===== config.mk =====
export PLATFORM = asap7
export DESIGN_NAME = count_xor_scrambler_flat
export DESIGN_NICKNAME = d
export VERILOG_FILES = /design/src/rtl/count_xor_scrambler_pkg.sv /design/src/rtl/count_xor_scrambler_if.sv /design/src/rtl/count_xor_scrambler_step.sv /design/src/rtl/count_xor_scrambler.sv /design/src/flat_wrapper.sv
export SDC_FILE = /design/constraint.sdc
export NUM_CORES = 1
export LEC_CHECK = 0
export BUFFER_PORTS_ARGS = -buffer_cell BUFx2_ASAP7_75t_R
export CAP_MARGIN = 20
export CORE_ASPECT_RATIO = 1.25
export CORE_MARGIN = 1.2
export CORE_UTILIZATION = 45
export CORNER = TC
export CTS_CLUSTER_DIAMETER = 30
export DETAILED_ROUTE_END_ITERATION = 10
export HOLD_SLACK_MARGIN = 10.0
export PLACE_DENSITY = 0.7
export SLEW_MARGIN = 20
export SYNTH_ARGS = -nofsm -noshare
export SYNTH_HDL_FRONTEND = slang
export SYNTH_SLANG_ARGS = --single-unit

===== constraint.sdc =====
# times in ps, capacitances in fF
create_clock -name clk -period 700 [get_ports clk]
set_clock_uncertainty 20 [all_clocks]
set_input_delay 140 -clock clk [delete_from_list [all_inputs] [get_ports clk]]
set_output_delay 140 -clock clk [all_outputs]
set_load 5 [all_outputs]

===== src/rtl/count_xor_scrambler_pkg.sv =====
// Shared types for the count XOR scrambler: count mode encoding and its width.
package count_xor_pkg;

  localparam int COUNT_MODE_W = 2;

  typedef enum logic [COUNT_MODE_W-1:0] {
    MODE_MSB  = 2'b00,
    MODE_UP   = 2'b01,
    MODE_DOWN = 2'b10,
    MODE_HOLD = 2'b11
  } count_mode_t;

endpackage


===== src/rtl/count_xor_scrambler_if.sv =====
// Producer/consumer valid-ready stream bundle for the scrambler.
// COUNT_XOR_SCRAMBLER_PARITY_EN adds the out_parity signal.
interface count_xor_scrambler_if #(
  parameter int WIDTH = 8
);
  logic             in_valid;
  logic             in_ready;
  logic [WIDTH-1:0] in_data;
  logic             out_valid;
  logic             out_ready;
  logic [WIDTH-1:0] out_data;
  logic             out_event;
`ifdef COUNT_XOR_SCRAMBLER_PARITY_EN
  logic             out_parity;

  modport slave (
    input  in_valid, in_data, out_ready,
    output in_ready, out_valid, out_data, out_event, out_parity
  );
  modport master (
    output in_valid, in_data, out_ready,
    input  in_ready, out_valid, out_data, out_event, out_parity
  );
`else
  modport slave (
    input  in_valid, in_data, out_ready,
    output in_ready, out_valid, out_data, out_event
  );
  modport master (
    output in_valid, in_data, out_ready,
    input  in_ready, out_valid, out_data, out_event
  );
`endif
endinterface


===== src/rtl/count_xor_scrambler_step.sv =====
// Combinational count stepper: +/-STEP in WIDTH+1 bits, wrapping or clamping.
// evt flags a carry/borrow (wrap) or a clamp (saturate); hold yields no event.
module count_step_unit #(
  parameter int WIDTH    = 8,
  parameter int STEP     = 1,
  parameter int SATURATE = 0
) (
  input  logic [WIDTH-1:0] count,
  input  logic             up,
  input  logic             hold,
  output logic [WIDTH-1:0] next_count,
  output logic             evt
);

  localparam logic [WIDTH:0]   STEP_X = (WIDTH+1)'(STEP);
  localparam logic [WIDTH-1:0] MAX_V  = '1;

  logic [WIDTH:0] sum;
  logic [WIDTH:0] diff;

  always_comb begin
    sum        = {1'b0, count} + STEP_X;
    diff       = {1'b0, count} - STEP_X;
    next_count = count;
    evt        = 1'b0;
    if (!hold) begin
      if (up) begin
        evt        = sum[WIDTH];
        next_count = (SATURATE != 0 && sum[WIDTH]) ? MAX_V : sum[WIDTH-1:0];
      end else begin
        // top bit of the widened difference is the borrow
        evt        = diff[WIDTH];
        next_count = (SATURATE != 0 && diff[WIDTH]) ? '0 : diff[WIDTH-1:0];
      end
    end
  end

endmodule


===== src/rtl/count_xor_scrambler.sv =====
// XORs each accepted word with a running count; 1-cycle registered output, no skid.
// COUNT_XOR_SCRAMBLER_PARITY_EN adds a registered even-parity bit of out_data.
module count_xor_scrambler
  import count_xor_pkg::*;
#(
  parameter int WIDTH    = 8,
  parameter int STEP     = 1,
  parameter int SATURATE = 0
) (
  input  logic                    clk,
  input  logic                    clear,
  input  logic [COUNT_MODE_W-1:0] mode,
  input  logic                    load,
  input  logic [WIDTH-1:0]        load_value,
  output logic [WIDTH-1:0]        count_q,
  count_xor_scrambler_if.slave    bus
);

  count_mode_t      mode_e;
  logic             accept;
  logic             step_up;
  logic             step_hold;
  logic [WIDTH-1:0] step_next;
  logic             step_evt;

  logic [WIDTH-1:0] count_d;
  logic             out_valid_q, out_valid_d;
  logic [WIDTH-1:0] out_data_q,  out_data_d;
  logic             out_event_q, out_event_d;
`ifdef COUNT_XOR_SCRAMBLER_PARITY_EN
  logic             out_parity_q, out_parity_d;
`endif

  assign mode_e      = count_mode_t'(mode);
  assign bus.in_ready = !out_valid_q || bus.out_ready;
  assign accept      = bus.in_valid && bus.in_ready;

  always_comb begin
    step_up   = 1'b0;
    step_hold = 1'b0;
    case (mode_e)
      MODE_MSB:  step_up   = bus.in_data[WIDTH-1];
      MODE_UP:   step_up   = 1'b1;
      MODE_DOWN: step_up   = 1'b0;
      MODE_HOLD: step_hold = 1'b1;
      default:   step_hold = 1'b1;
    endcase
  end

  count_step_unit #(
    .WIDTH    (WIDTH),
    .STEP     (STEP),
    .SATURATE (SATURATE)
  ) u_step (
    .count      (count_q),
    .up         (step_up),
    .hold       (step_hold),
    .next_count (step_next),
    .evt        (step_evt)
  );

  always_comb begin
    count_d     = count_q;
    out_valid_d = out_valid_q;
    out_data_d  = out_data_q;
    out_event_d = out_event_q;
`ifdef COUNT_XOR_SCRAMBLER_PARITY_EN
    out_parity_d = out_parity_q;
`endif
    // load overrides the step but the accepted word still sees the pre-load count
    if (load) begin
      count_d = load_value;
    end else if (accept) begin
      count_d = step_next;
    end
    if (accept) begin
      out_valid_d = 1'b1;
      out_data_d  = bus.in_data ^ count_q;
      out_event_d = load ? 1'b0 : step_evt;
`ifdef COUNT_XOR_SCRAMBLER_PARITY_EN
      out_parity_d = ^(bus.in_data ^ count_q);
`endif
    end else if (bus.out_ready) begin
      out_valid_d = 1'b0;
    end
  end

  always_ff @(posedge clk or posedge clear) begin
    if (clear) begin
      count_q     <= '0;
      out_valid_q <= 1'b0;
      out_data_q  <= '0;
      out_event_q <= 1'b0;
`ifdef COUNT_XOR_SCRAMBLER_PARITY_EN
      out_parity_q <= 1'b0;
`endif
    end else begin
      count_q     <= count_d;
      out_valid_q <= out_valid_d;
      out_data_q  <= out_data_d;
      out_event_q <= out_event_d;
`ifdef COUNT_XOR_SCRAMBLER_PARITY_EN
      out_parity_q <= out_parity_d;
`endif
    end
  end

  assign bus.out_valid = out_valid_q;
  assign bus.out_data  = out_data_q;
  assign bus.out_event = out_event_q;
`ifdef COUNT_XOR_SCRAMBLER_PARITY_EN
  assign bus.out_parity = out_parity_q;
`endif

endmodule


===== src/flat_wrapper.sv =====
// flat-port wrapper written by rule: the top's interface ports become plain ports
module count_xor_scrambler_flat import count_xor_pkg::*;
#(
  parameter int WIDTH    = 8,
  parameter int STEP     = 1,
  parameter int SATURATE = 0
)
  (clk, clear, mode, load, load_value, count_q, bus_in_valid, bus_in_data, bus_out_ready, bus_in_ready, bus_out_valid, bus_out_data, bus_out_event);
  count_xor_scrambler_if #(.WIDTH(WIDTH)) bus_i ();
  input  logic clk;
  input  logic clear;
  input  logic [COUNT_MODE_W-1:0] mode;
  input  logic load;
  input  logic [WIDTH-1:0] load_value;
  output logic [WIDTH-1:0] count_q;
  input wire logic [$bits(bus_i.in_valid)-1:0] bus_in_valid;
  input wire logic [$bits(bus_i.in_data)-1:0] bus_in_data;
  input wire logic [$bits(bus_i.out_ready)-1:0] bus_out_ready;
  output wire logic [$bits(bus_i.in_ready)-1:0] bus_in_ready;
  output wire logic [$bits(bus_i.out_valid)-1:0] bus_out_valid;
  output wire logic [$bits(bus_i.out_data)-1:0] bus_out_data;
  output wire logic [$bits(bus_i.out_event)-1:0] bus_out_event;
  assign bus_i.in_valid = bus_in_valid;
  assign bus_i.in_data = bus_in_data;
  assign bus_i.out_ready = bus_out_ready;
  assign bus_in_ready = bus_i.in_ready;
  assign bus_out_valid = bus_i.out_valid;
  assign bus_out_data = bus_i.out_data;
  assign bus_out_event = bus_i.out_event;
  count_xor_scrambler #(.WIDTH(WIDTH), .STEP(STEP), .SATURATE(SATURATE)) u_core (.clk(clk), .clear(clear), .mode(mode), .load(load), .load_value(load_value), .count_q(count_q), .bus(bus_i));
endmodule

After elaboration in Yosys (flattened, before gate mapping)
Cells that the tools add are included.
Storage, ports and cells
  logic and storage cells: 28
  flip-flop bits (word level): 18
  input port bits: 23
  output and inout bits: 19
Operators by class
  reduce and logical (&&, ||, !) cells: 7
  bitwise gates (word level): 1
  multiplexer cells: 11
  $add $sub $neg: 2
  eq/ne operators: 3
Operator list (count)
  $mux W8: 4
  $add A8 B1 Y9 const B: 1
  $sub A8 B1 Y9 const B: 1
  $xor A8 B8 Y8: 1
  $mux W1: 6
  $reduce_bool A2 Y1: 2
  $eq A2 B1 Y1 const B: 1
  $eq A2 B2 Y1 const B: 1
  $logic_not A2 Y1: 1
  $ne A2 B2 Y1 const B: 1
  $pmux W1 S2: 1
  $reduce_and A2 Y1: 1
  $logic_and A1 B1 Y1: 1
  $logic_not A1 Y1: 1
  $logic_or A1 B1 Y1: 1

Longest topological paths before layout
Gate-level depths: netlist (run 1).
  word-level depth: 6
  gate-level depth with buffers: 6
  mapped depth without buffers: 5

Hierarchy
A second synthesis (run 1) with hierarchy kept.
Second synthesis, totals
  cell total of the unflattened synthesis: 141
  area, all modules: 18.633 sq um
By module, submodules not included
  count_xor_scrambler: instances 1, area each 14.595 sq um, sequential area each 6.823 sq um, cells each 103
  count_step_unit: instances 1, area each 4.039 sq um, sequential area each 0.000 sq um, cells each 38

Worst setup path before layout (run 1)
OpenSTA, ideal clock, no wires.
  path type: input-to-output
  from: input bus_out_ready
  to: output bus_in_ready
  arrival time: 188.5 ps
  required time: 540.0 ps
  cell stages on the path: 2
  path slack: 351.5 ps
  path buffers: 1
  cells stage by stage: OR2x2 -> BUFx2
Between the ends
  word-level cells in the longest chain between the ends: 1
RTL lines
  start: declaration: line flat_wrapper.sv:18  | input wire logic [$bits(bus_i.out_ready)-1:0] bus_out_ready;
  $logic_or A1 B1 Y1: line count_xor_scrambler.sv:35  | assign bus.in_ready = !out_valid_q || bus.out_ready;
  end: declaration: line flat_wrapper.sv:19  | output wire logic [$bits(bus_i.in_ready)-1:0] bus_in_ready;
No other way between the ends.

Worst setup path in the final report (run 1)
Same ends and word-level chain as after synthesis.

==> metrics.yaml, run 1 <==
status: "completed"
fin_nets: 215
critPathKind: "in -> out"
fillers: 232
tightest_slew_ps: 157
power_density_nw_per_um2: 3980
cts_hold_buf: 0
netlist-cell-type-count: 30
io_buffers: 41
ctsResizeCount: 0
coreArea_um2: 37.9
postRouteAntennaNets: 0
syn_area_per_cell_um2: 0.134
min_path_type: "reg -> reg"
postCtsSetupBuffers: 0
yosysWarningCount: 1
crit_family: "buffers and inverters"
vias: 1371
maxSlewHeadroom_pct: 51.1
root_buffer: "BUFx2"
cap_violations: 0
die_w_um: 8.09
grt-ovfl-total: 0
drive_above_1_share_pct: 45.5
setup_viol: 0
fmax_ghz: 2.68
cp.required_ps: 540
h-tree-depth: 1
synth-simple-area-share_pct: 19.9
synth_flop_cell: "DFFASRHQNx1"
grtUsageTotal_pct: 5.94
dp_hpwl_um: 294
drt_wl_total_um: 363
finalHoldViolations: 0
num_rows: 25
firstDrtPassIters: 2
finalWorstSetupSlack_ps: 326
synth-xor-area-share_pct: 11.6
clk_pin_slew_ps: 34
cts.sinks: 18
ys_seq_area_share_pct: 37.5
yosysTopAreaCell: "DFFASRHQNx1"
avgViaCountPerCell: 5.69
crit_top_cell: "BUFx2"
async_flop_share_pct: 100
end_kind: "output port"
timing.critical_path.buf_inv: 2
syn_area_um2: 18.2
drt-wirelength-per-cell_um: 1.51
antennaDiodeCount: 0
ios: 42
cts_buffers: 3
yosysMostFrequentCell: "INVx1"
synth-seq-cells: 18
post-route-period-util_pct: 53.4
drt-initial-drc-count: 25
cp.arrival_ps: 214
grt_pass1_vias: 1415
critical-path-slowest-cell: "BUFx2"
setup_tns_ps: 0
synth_comb_area_leader: "compound AO/OA/AOI/OAI gates"
area_growth_pct: 26.8
dieArea_um2: 76.9
wl_m2_um: 128
rsz0062_at_grt: "false"
grt_pass1_wl_um: 594
drv_slew: 0
syn_inst: 136
fp.dieH_um: 9.51
wl_m4_um: 27
peakVddDrop_uv: 2150
power.leakage_nw: 15.0
crit_chain: "BUFx2 > OR2x2 > BUFx2"
synth-compound-area-share_pct: 21.0
pre_cts_slack_ps: 326
crit_path_max_incr_delay_ps: 29
cts.path.max_buffers: 2
grt_max_degree: 19
cts_tree: "built"
synth_fa_ha_area_share_pct: 0
globalplace.congestion: 0.453
crit_fanout: 3
yosys-top-cells-area: "DFFASRHQNx1, XNOR2x2, AO21x1"
synth_top_area_share_pct: 37.5
synthTopCellsByCount: "INVx1, AO21x1, DFFASRHQNx1"
wl_m3_um: 177
drc_errors: 0
start_util_pct: 48.0
worstSetupStartpointType: "primary input"
worstSkewPairLatency_ps: 46
period_minus_slack_ps: 374
path summary, 6_finish.rpt:
path | start | end | slack [ps] | cells past startpoint
worst max-delay path | bus_out_ready | bus_in_ready | 326 | 3
worst min-delay path | u_core.bus.out_event | u_core.bus.out_event | 51 | 2
worst max register to register | u_core.count_q[0] | u_core.bus.out_event | 416 | 5
worst min register to register | u_core.bus.out_event | u_core.bus.out_event | 51 | 2
max in group asynchronous | clear | u_core.bus.out_data[4] | 524 | 2
min in group asynchronous | clear | u_core.count_q[7] | 107 | 2
kinds of logic (layout without fill, tap and decap cells):
logic type | Yosys count | count (layout)
xor gates and xnor gates | 13 | 13
DFF | 18 | 18
buffers and inverters | 31 | 69
other | 1 | 18
AOI/OAI and AO/OA | 35 | 35
and+or+nand+nor | 38 | 38
layout by cell type, fill, tap and decap left out, types with 2 or more instances in the layout:
| cell type | instances |
|---|---|
| AND2x2 | 16 |
| AND3x1 | 4 |
| AND4x1 | 3 |
| AO21x1 | 18 |
| AOI211x1 | 2 |
| AOI22x1 | 2 |
| BUFx2 | 44 |
| DFFASRHQNx1 | 18 |
| INVx1 | 22 |
| INVx2 | 2 |
| NAND2x1 | 2 |
| NOR2x1 | 5 |
| OA211x2 | 3 |
| OA21x2 | 3 |
| OAI21x1 | 2 |
| OR2x2 | 2 |
| OR3x1 | 3 |
| TIEHIx1 | 18 |
| XNOR2x1 | 2 |
| XNOR2x2 | 11 |
registers in the layout, indices dropped and copies added, names as in the netlist:
signal / flops
u_core.bus.out_event: 1
u_core.count_q: 8
u_core.bus.out_valid: 1
u_core.bus.out_data: 8
worst reg2reg max path: stages (launching register included):
cell and delay (ps):
DFFASRHQNx1 99, AND3x1 42, OA21x2 32, AND4x1 33, OA211x2 27, AO21x2 17
layer usage:
metal | vias up | part of all wire (%) | track usage [%]
M5 | 0 | 8.3 | 3.37
M7 | - | 0 | 0
M1 | 530 | - | -
M6 | 0 | 0 | 0
M3 | 84 | 49 | 12.3
M4 | 29 | 7.4 | 1.62
M2 | 728 | 35 | 11.6
layout make-up:
type / instances / area, um^2 / share of cell area [%]
well taps: 50 / 1.46 / 6.32
repair buffers: 41 / 2.99 / 13.0
tie cells: 18 / 0.787 / 3.41
flip-flops and latches: 18 / 6.82 / 29.6
multi-input cells: 86 / 9.55 / 41.4
inverters: 24 / 1.08 / 4.67
clock buffers: 4 / 0.394 / 1.71
per-stage QoR:
stage                     hold slack, ps  instances  total power, mW  utilization [%]  area [um^2]
after global routing                54.0        241           0.0955             60.9         23.1
after CTS                           51.4        241           0.0927             60.9         23.1
final                               51.4        241           0.0919             60.9         23.1
after global placement              53.2        237           0.0735             59.8         22.7
after floorplan                     70.0        153           0.0661                -         18.9
after detailed placement            52.8        237           0.0740             59.8         22.7
power by group:
group / internal [mW] / switching, mW
combinational: 0.0180 / 0.0206
clock: 0.00920 / 0.00971
sequential: 0.0297 / 0.00469
(Power assumes the default switching activity.)
==> run 2, diff against run 1 <==
- clock period: 700 -> 370 ps (I/O delays scaled with it)
==> metrics.yaml, run 2 (synthesized netlist as in run 1, its figures left out) <==
drt_wl_total_um: 359
finalWorstSetupSlack_ps: 70.7
fin_area_um2: 22.9
rsz0062_at_grt: "false"
firstDrtPassIters: 2
cts.path.max_buffers: 2
place_area_um2: 22.7
grtUsageTotal_pct: 5.97
avgViaCountPerCell: 5.63
crit_fanout: 8
power.leakage_nw: 14.8
instances_no_fill: 240
status: "completed"
dieArea_um2: 76.9
grt_pass1_wl_um: 587
cts.sinks: 18
postCtsSetupBuffers: 0
fillers: 222
vias: 1350
power_switching_uw: 65.0
reg2reg_from: "u_core.count_q[0]"
fin_util_pct: 60.4
dp_hpwl_um: 297
p_clk_share_pct: 15.8
power_density_nw_per_um2: 7150
r2r-end: "u_core.bus.out_event"
dp_cells: 237
grt-ovfl-total: 0
min_from: "bus_in_valid"
crit_chain: "INVx1 > BUFx2"
globalplace.congestion: 0.475
peakVddDrop_uv: 3520
tightest_slew_ps: 153
critPathKind: "reg -> out"
end_kind: "output port"
critical-path-slowest-cell: "DFFASRHQNx1"
clk_pin_slew_ps: 31
cts_hold_buf: 0
root_buffer: "BUFx2"
mostFrequentLayoutCells: "BUFx2, INVx1, AO21x1, DFFASRHQNx1, TIEHIx1"
grt_max_degree: 19
start_util_pct: 48.0
cts_buffers: 3
coreArea_um2: 37.9
cp.required_ps: 276
ctsResizeCount: 0
drv_slew: 0
ios: 42
cap_violations: 0
power.share.sequential_pct: 39.8
drt-wirelength-per-cell_um: 1.50
die_w_um: 8.09
crit_path_max_incr_delay_ps: 99
period_minus_slack_ps: 299
drt-initial-drc-count: 31
num_rows: 25
p_int_uw: 98.8
fin_nets: 215
area_growth_pct: 25.9
worstSetupStartpointType: "flop"
cts_tree: "built"
setup_viol: 0
setup_tns_ps: 0
fp.dieH_um: 9.51
worstSkewPairLatency_ps: 45
pre_cts_slack_ps: 80.5
drive_above_1_share_pct: 45.3
io_buffers: 41
post-route-period-util_pct: 80.9
postRouteAntennaNets: 0
min_path_type: "in -> reg"
h-tree-depth: 1
grt_pass1_vias: 1374
hold_path_depth: 3
final_common_cell: "BUFx2"
power.total_uw: 164
hold_path_end: "u_core.bus.out_valid"
p_comb_share_pct: 44.4
r2r_slack_ps: 87
antennaDiodeCount: 0
cp.arrival_ps: 205
finalHoldViolations: 0
p_sw_share_pct: 39.7
drc_errors: 0
r2r_cells: 5
fmax_ghz: 3.34
worst_hold_slack_ps: 25.7
maxSlewHeadroom_pct: 52.3
-- run 2: how the worst max path moves through the flow --
stage | from | endpoint | slack [ps] | depth (start not counted)
2_1_floorplan | u_core.count_q[4] | u_core.bus.out_event | 105 | 5
3_3_place_gp | bus_in_valid | u_core.count_q[2] | 83 | 6
3_5_place_dp | bus_in_valid | u_core.count_q[1] | 80 | 6
4_1_cts | u_core.count_q[0] | count_q[0] | 69 | 2
5_1_grt | u_core.count_q[0] | count_q[0] | 63 | 2
6_report | u_core.count_q[0] | count_q[0] | 71 | 2
-- run 2: per-layer routing --
metal	wire (um)	part of all wire (%)	GRT usage [%]	vias to the layer above
M1	-	-	-	527
M2	123	34	11.6	714
M3	172	48	12.0	81
M4	30	8.4	2.15	28
M5	33	9.2	3.37	0
M6	0	0	0	0
M7	0	0	0	-
-- run 2: power groups by stage --
stage | clock network, mW | registers (mW) | logic [mW]
2_1_floorplan | 0 | 0.0620 | 0.0630
3_3_place_gp | 0 | 0.0667 | 0.0726
3_5_place_dp | 0 | 0.0668 | 0.0731
4_1_cts | 0.0261 | 0.0653 | 0.0734
5_1_grt | 0.0276 | 0.0659 | 0.0764
6_report | 0.0258 | 0.0652 | 0.0728
-- run 2: worst max-delay path, delay by kind of cell (launching register included) --
kind                   cells  cell delay, ps
buffers and inverters      2              61
DFF                        1              99
-- run 2: layout make-up --
class	instances	area, um^2	area share [%]
Timing Repair Buffer	41	2.99	13.0
Multi-Input combinational cell	86	9.55	41.7
Inverter	24	1.08	4.71
Tie cell	18	0.787	3.44
Clock buffer	3	0.219	0.955
Tap cell	50	1.46	6.37
Sequential cell	18	6.82	29.8
==> run 3, diff against run 2 <==
- PLACE_DENSITY: 0.7 -> 0.72
- clock period: 370 -> 243 ps (I/O delays scaled with it)
==> metrics.yaml, run 3 (synthesized netlist as in run 1, its figures left out) <==
status: "finished, violations left"
failed_checks: "setup timing"
cp.arrival_ps: 269
period_minus_slack_ps: 260
die_w_um: 8.09
cap_violations: 0
area_growth_pct: 51.8
cp.required_ps: 251
worstSkewPairLatency_ps: 45
critical-path-slowest-cell: "DFFASRHQNx1"
cts_tree: "built"
drt-wirelength-per-cell_um: 1.42
rsz0062_at_grt: "true"
r2r_slack_ps: -17
post-route-period-util_pct: 107
avgViaCountPerCell: 5.56
final_common_cell: "BUFx2"
critPathLaunch: "u_core.count_q[1]"
crit_fanout: 5
crit_end: "u_core.count_q[7]"
r2r_cells: 6
vias: 1562
fp.dieH_um: 9.51
crit_path_max_incr_delay_ps: 67
tightest_slew_ps: 152
power_density_nw_per_um2: 11000
drt-initial-drc-count: 35
end_kind: "flop"
pre_cts_slack_ps: -13.3
grt-ovfl-total: 0
cts.sinks: 18
reg2reg_from: "u_core.count_q[1]"
clk_pin_slew_ps: 33
grtUsageTotal_pct: 6.66
maxSlewHeadroom_pct: 52.6
setup_tns_ps: -108
setup_viol: 11
dp_hpwl_um: 311
h-tree-depth: 1
ios: 42
antennaDiodeCount: 0
drt_wl_total_um: 400
finalHoldViolations: 0
worstSetupStartpointType: "flop"
peakVddDrop_uv: 6760
mostFrequentLayoutCells: "BUFx2, BUFx3, DFFASRHQNx1, TIEHIx1"
finalWorstSetupSlack_ps: -17.4
drc_errors: 0
fmax_ghz: 3.84
grt_pass1_wl_um: 674
start_util_pct: 48.0
io_buffers: 41
fin_nets: 255
crit_chain: "BUFx3 > AND3x1 > OA21x2 > AO33x2 > AO32x1 > NOR2x1"
cts_buffers: 3
power.leakage_nw: 21.5
drv_slew: 0
num_rows: 25
drive_above_1_share_pct: 57.6
grt_pass1_vias: 1556
root_buffer: "BUFx2"
firstDrtPassIters: 2
coreArea_um2: 37.9
critPathKind: "reg -> reg"
cts.path.max_buffers: 2
grt_max_degree: 19
postRouteAntennaNets: 0
min_path_type: "in -> reg"
r2r-end: "u_core.count_q[7]"
globalplace.congestion: 0.485
dieArea_um2: 76.9
[run 3: worst min path at each step]
stage	cells past startpoint	slack [ps]	end	start
2_1_floorplan	2	32	u_core.bus.out_valid	bus_in_valid
3_3_place_gp	2	55	u_core.bus.out_event	u_core.bus.out_event
3_5_place_dp	2	55	u_core.bus.out_event	u_core.bus.out_event
4_1_cts	3	12	u_core.count_q[3]	load_value[3]
5_1_grt	3	10	u_core.count_q[3]	load_value[3]
6_report	3	13	u_core.count_q[3]	load_value[3]
[run 3: worst max-delay path, delay by kind of cell (launching register included)]
| family | cells | cell delay (ps) |
|---|---|---|
| AO/OA/AOI/OAI | 3 | 99 |
| buffers and inverters | 1 | 27 |
| flip-flops | 1 | 67 |
| AND/OR/NAND/NOR | 2 | 30 |
[run 3: through the flow]
stage | util [%] | power (mW) | hold slack [ps] | instance area [um^2] | std cells
global route | 72.8 | 0.315 | 10.5 | 27.6 | 281
floorplan | - | 0.190 | 31.8 | 18.9 | 153
global placement | 65.2 | 0.226 | 55.1 | 24.7 | 258
CTS | 71.9 | 0.301 | 12.3 | 27.3 | 281
finish | 72.8 | 0.304 | 12.9 | 27.6 | 281
detailed placement | 65.2 | 0.227 | 54.6 | 24.7 | 258
[run 3: layout make-up]
type                       instances  area, um^2
sequential                        18        6.82
tap                               50        1.46
inverter                          24        1.21
fill                             199        10.3
multi-input combinational         86        9.56
timing repair buffer              81        7.38
tie                               18       0.787
clock buffer                       4       0.394
[run 3: where the power goes]
group	leakage, nW	total, mW	internal (mW)	switching [mW]
clock network	0.443	0.0542	0.0265	0.0277
registers	3.12	0.0912	0.0856	0.00566
logic	17.9	0.158	0.0822	0.0762
[run 3: repair_timing]
item	in CTS	in global routing
endpoints found under the hold margin	2	0
setup endpoints to repair	15	15
pin swaps	7	8
gates resized for setup	23	12
hold buffers	2	0
setup buffers	17	1
[run 3: per-layer routing]
metal / wire length [um] / up-vias / track usage [%]
M1: - / 608 / -
M4: 46 / 24 / 1.99
M3: 189 / 115 / 13.5
M7: 0 / - / 0
M2: 136 / 815 / 13.9
M6: 0 / 0 / 0
M5: 27 / 0 / 2.92
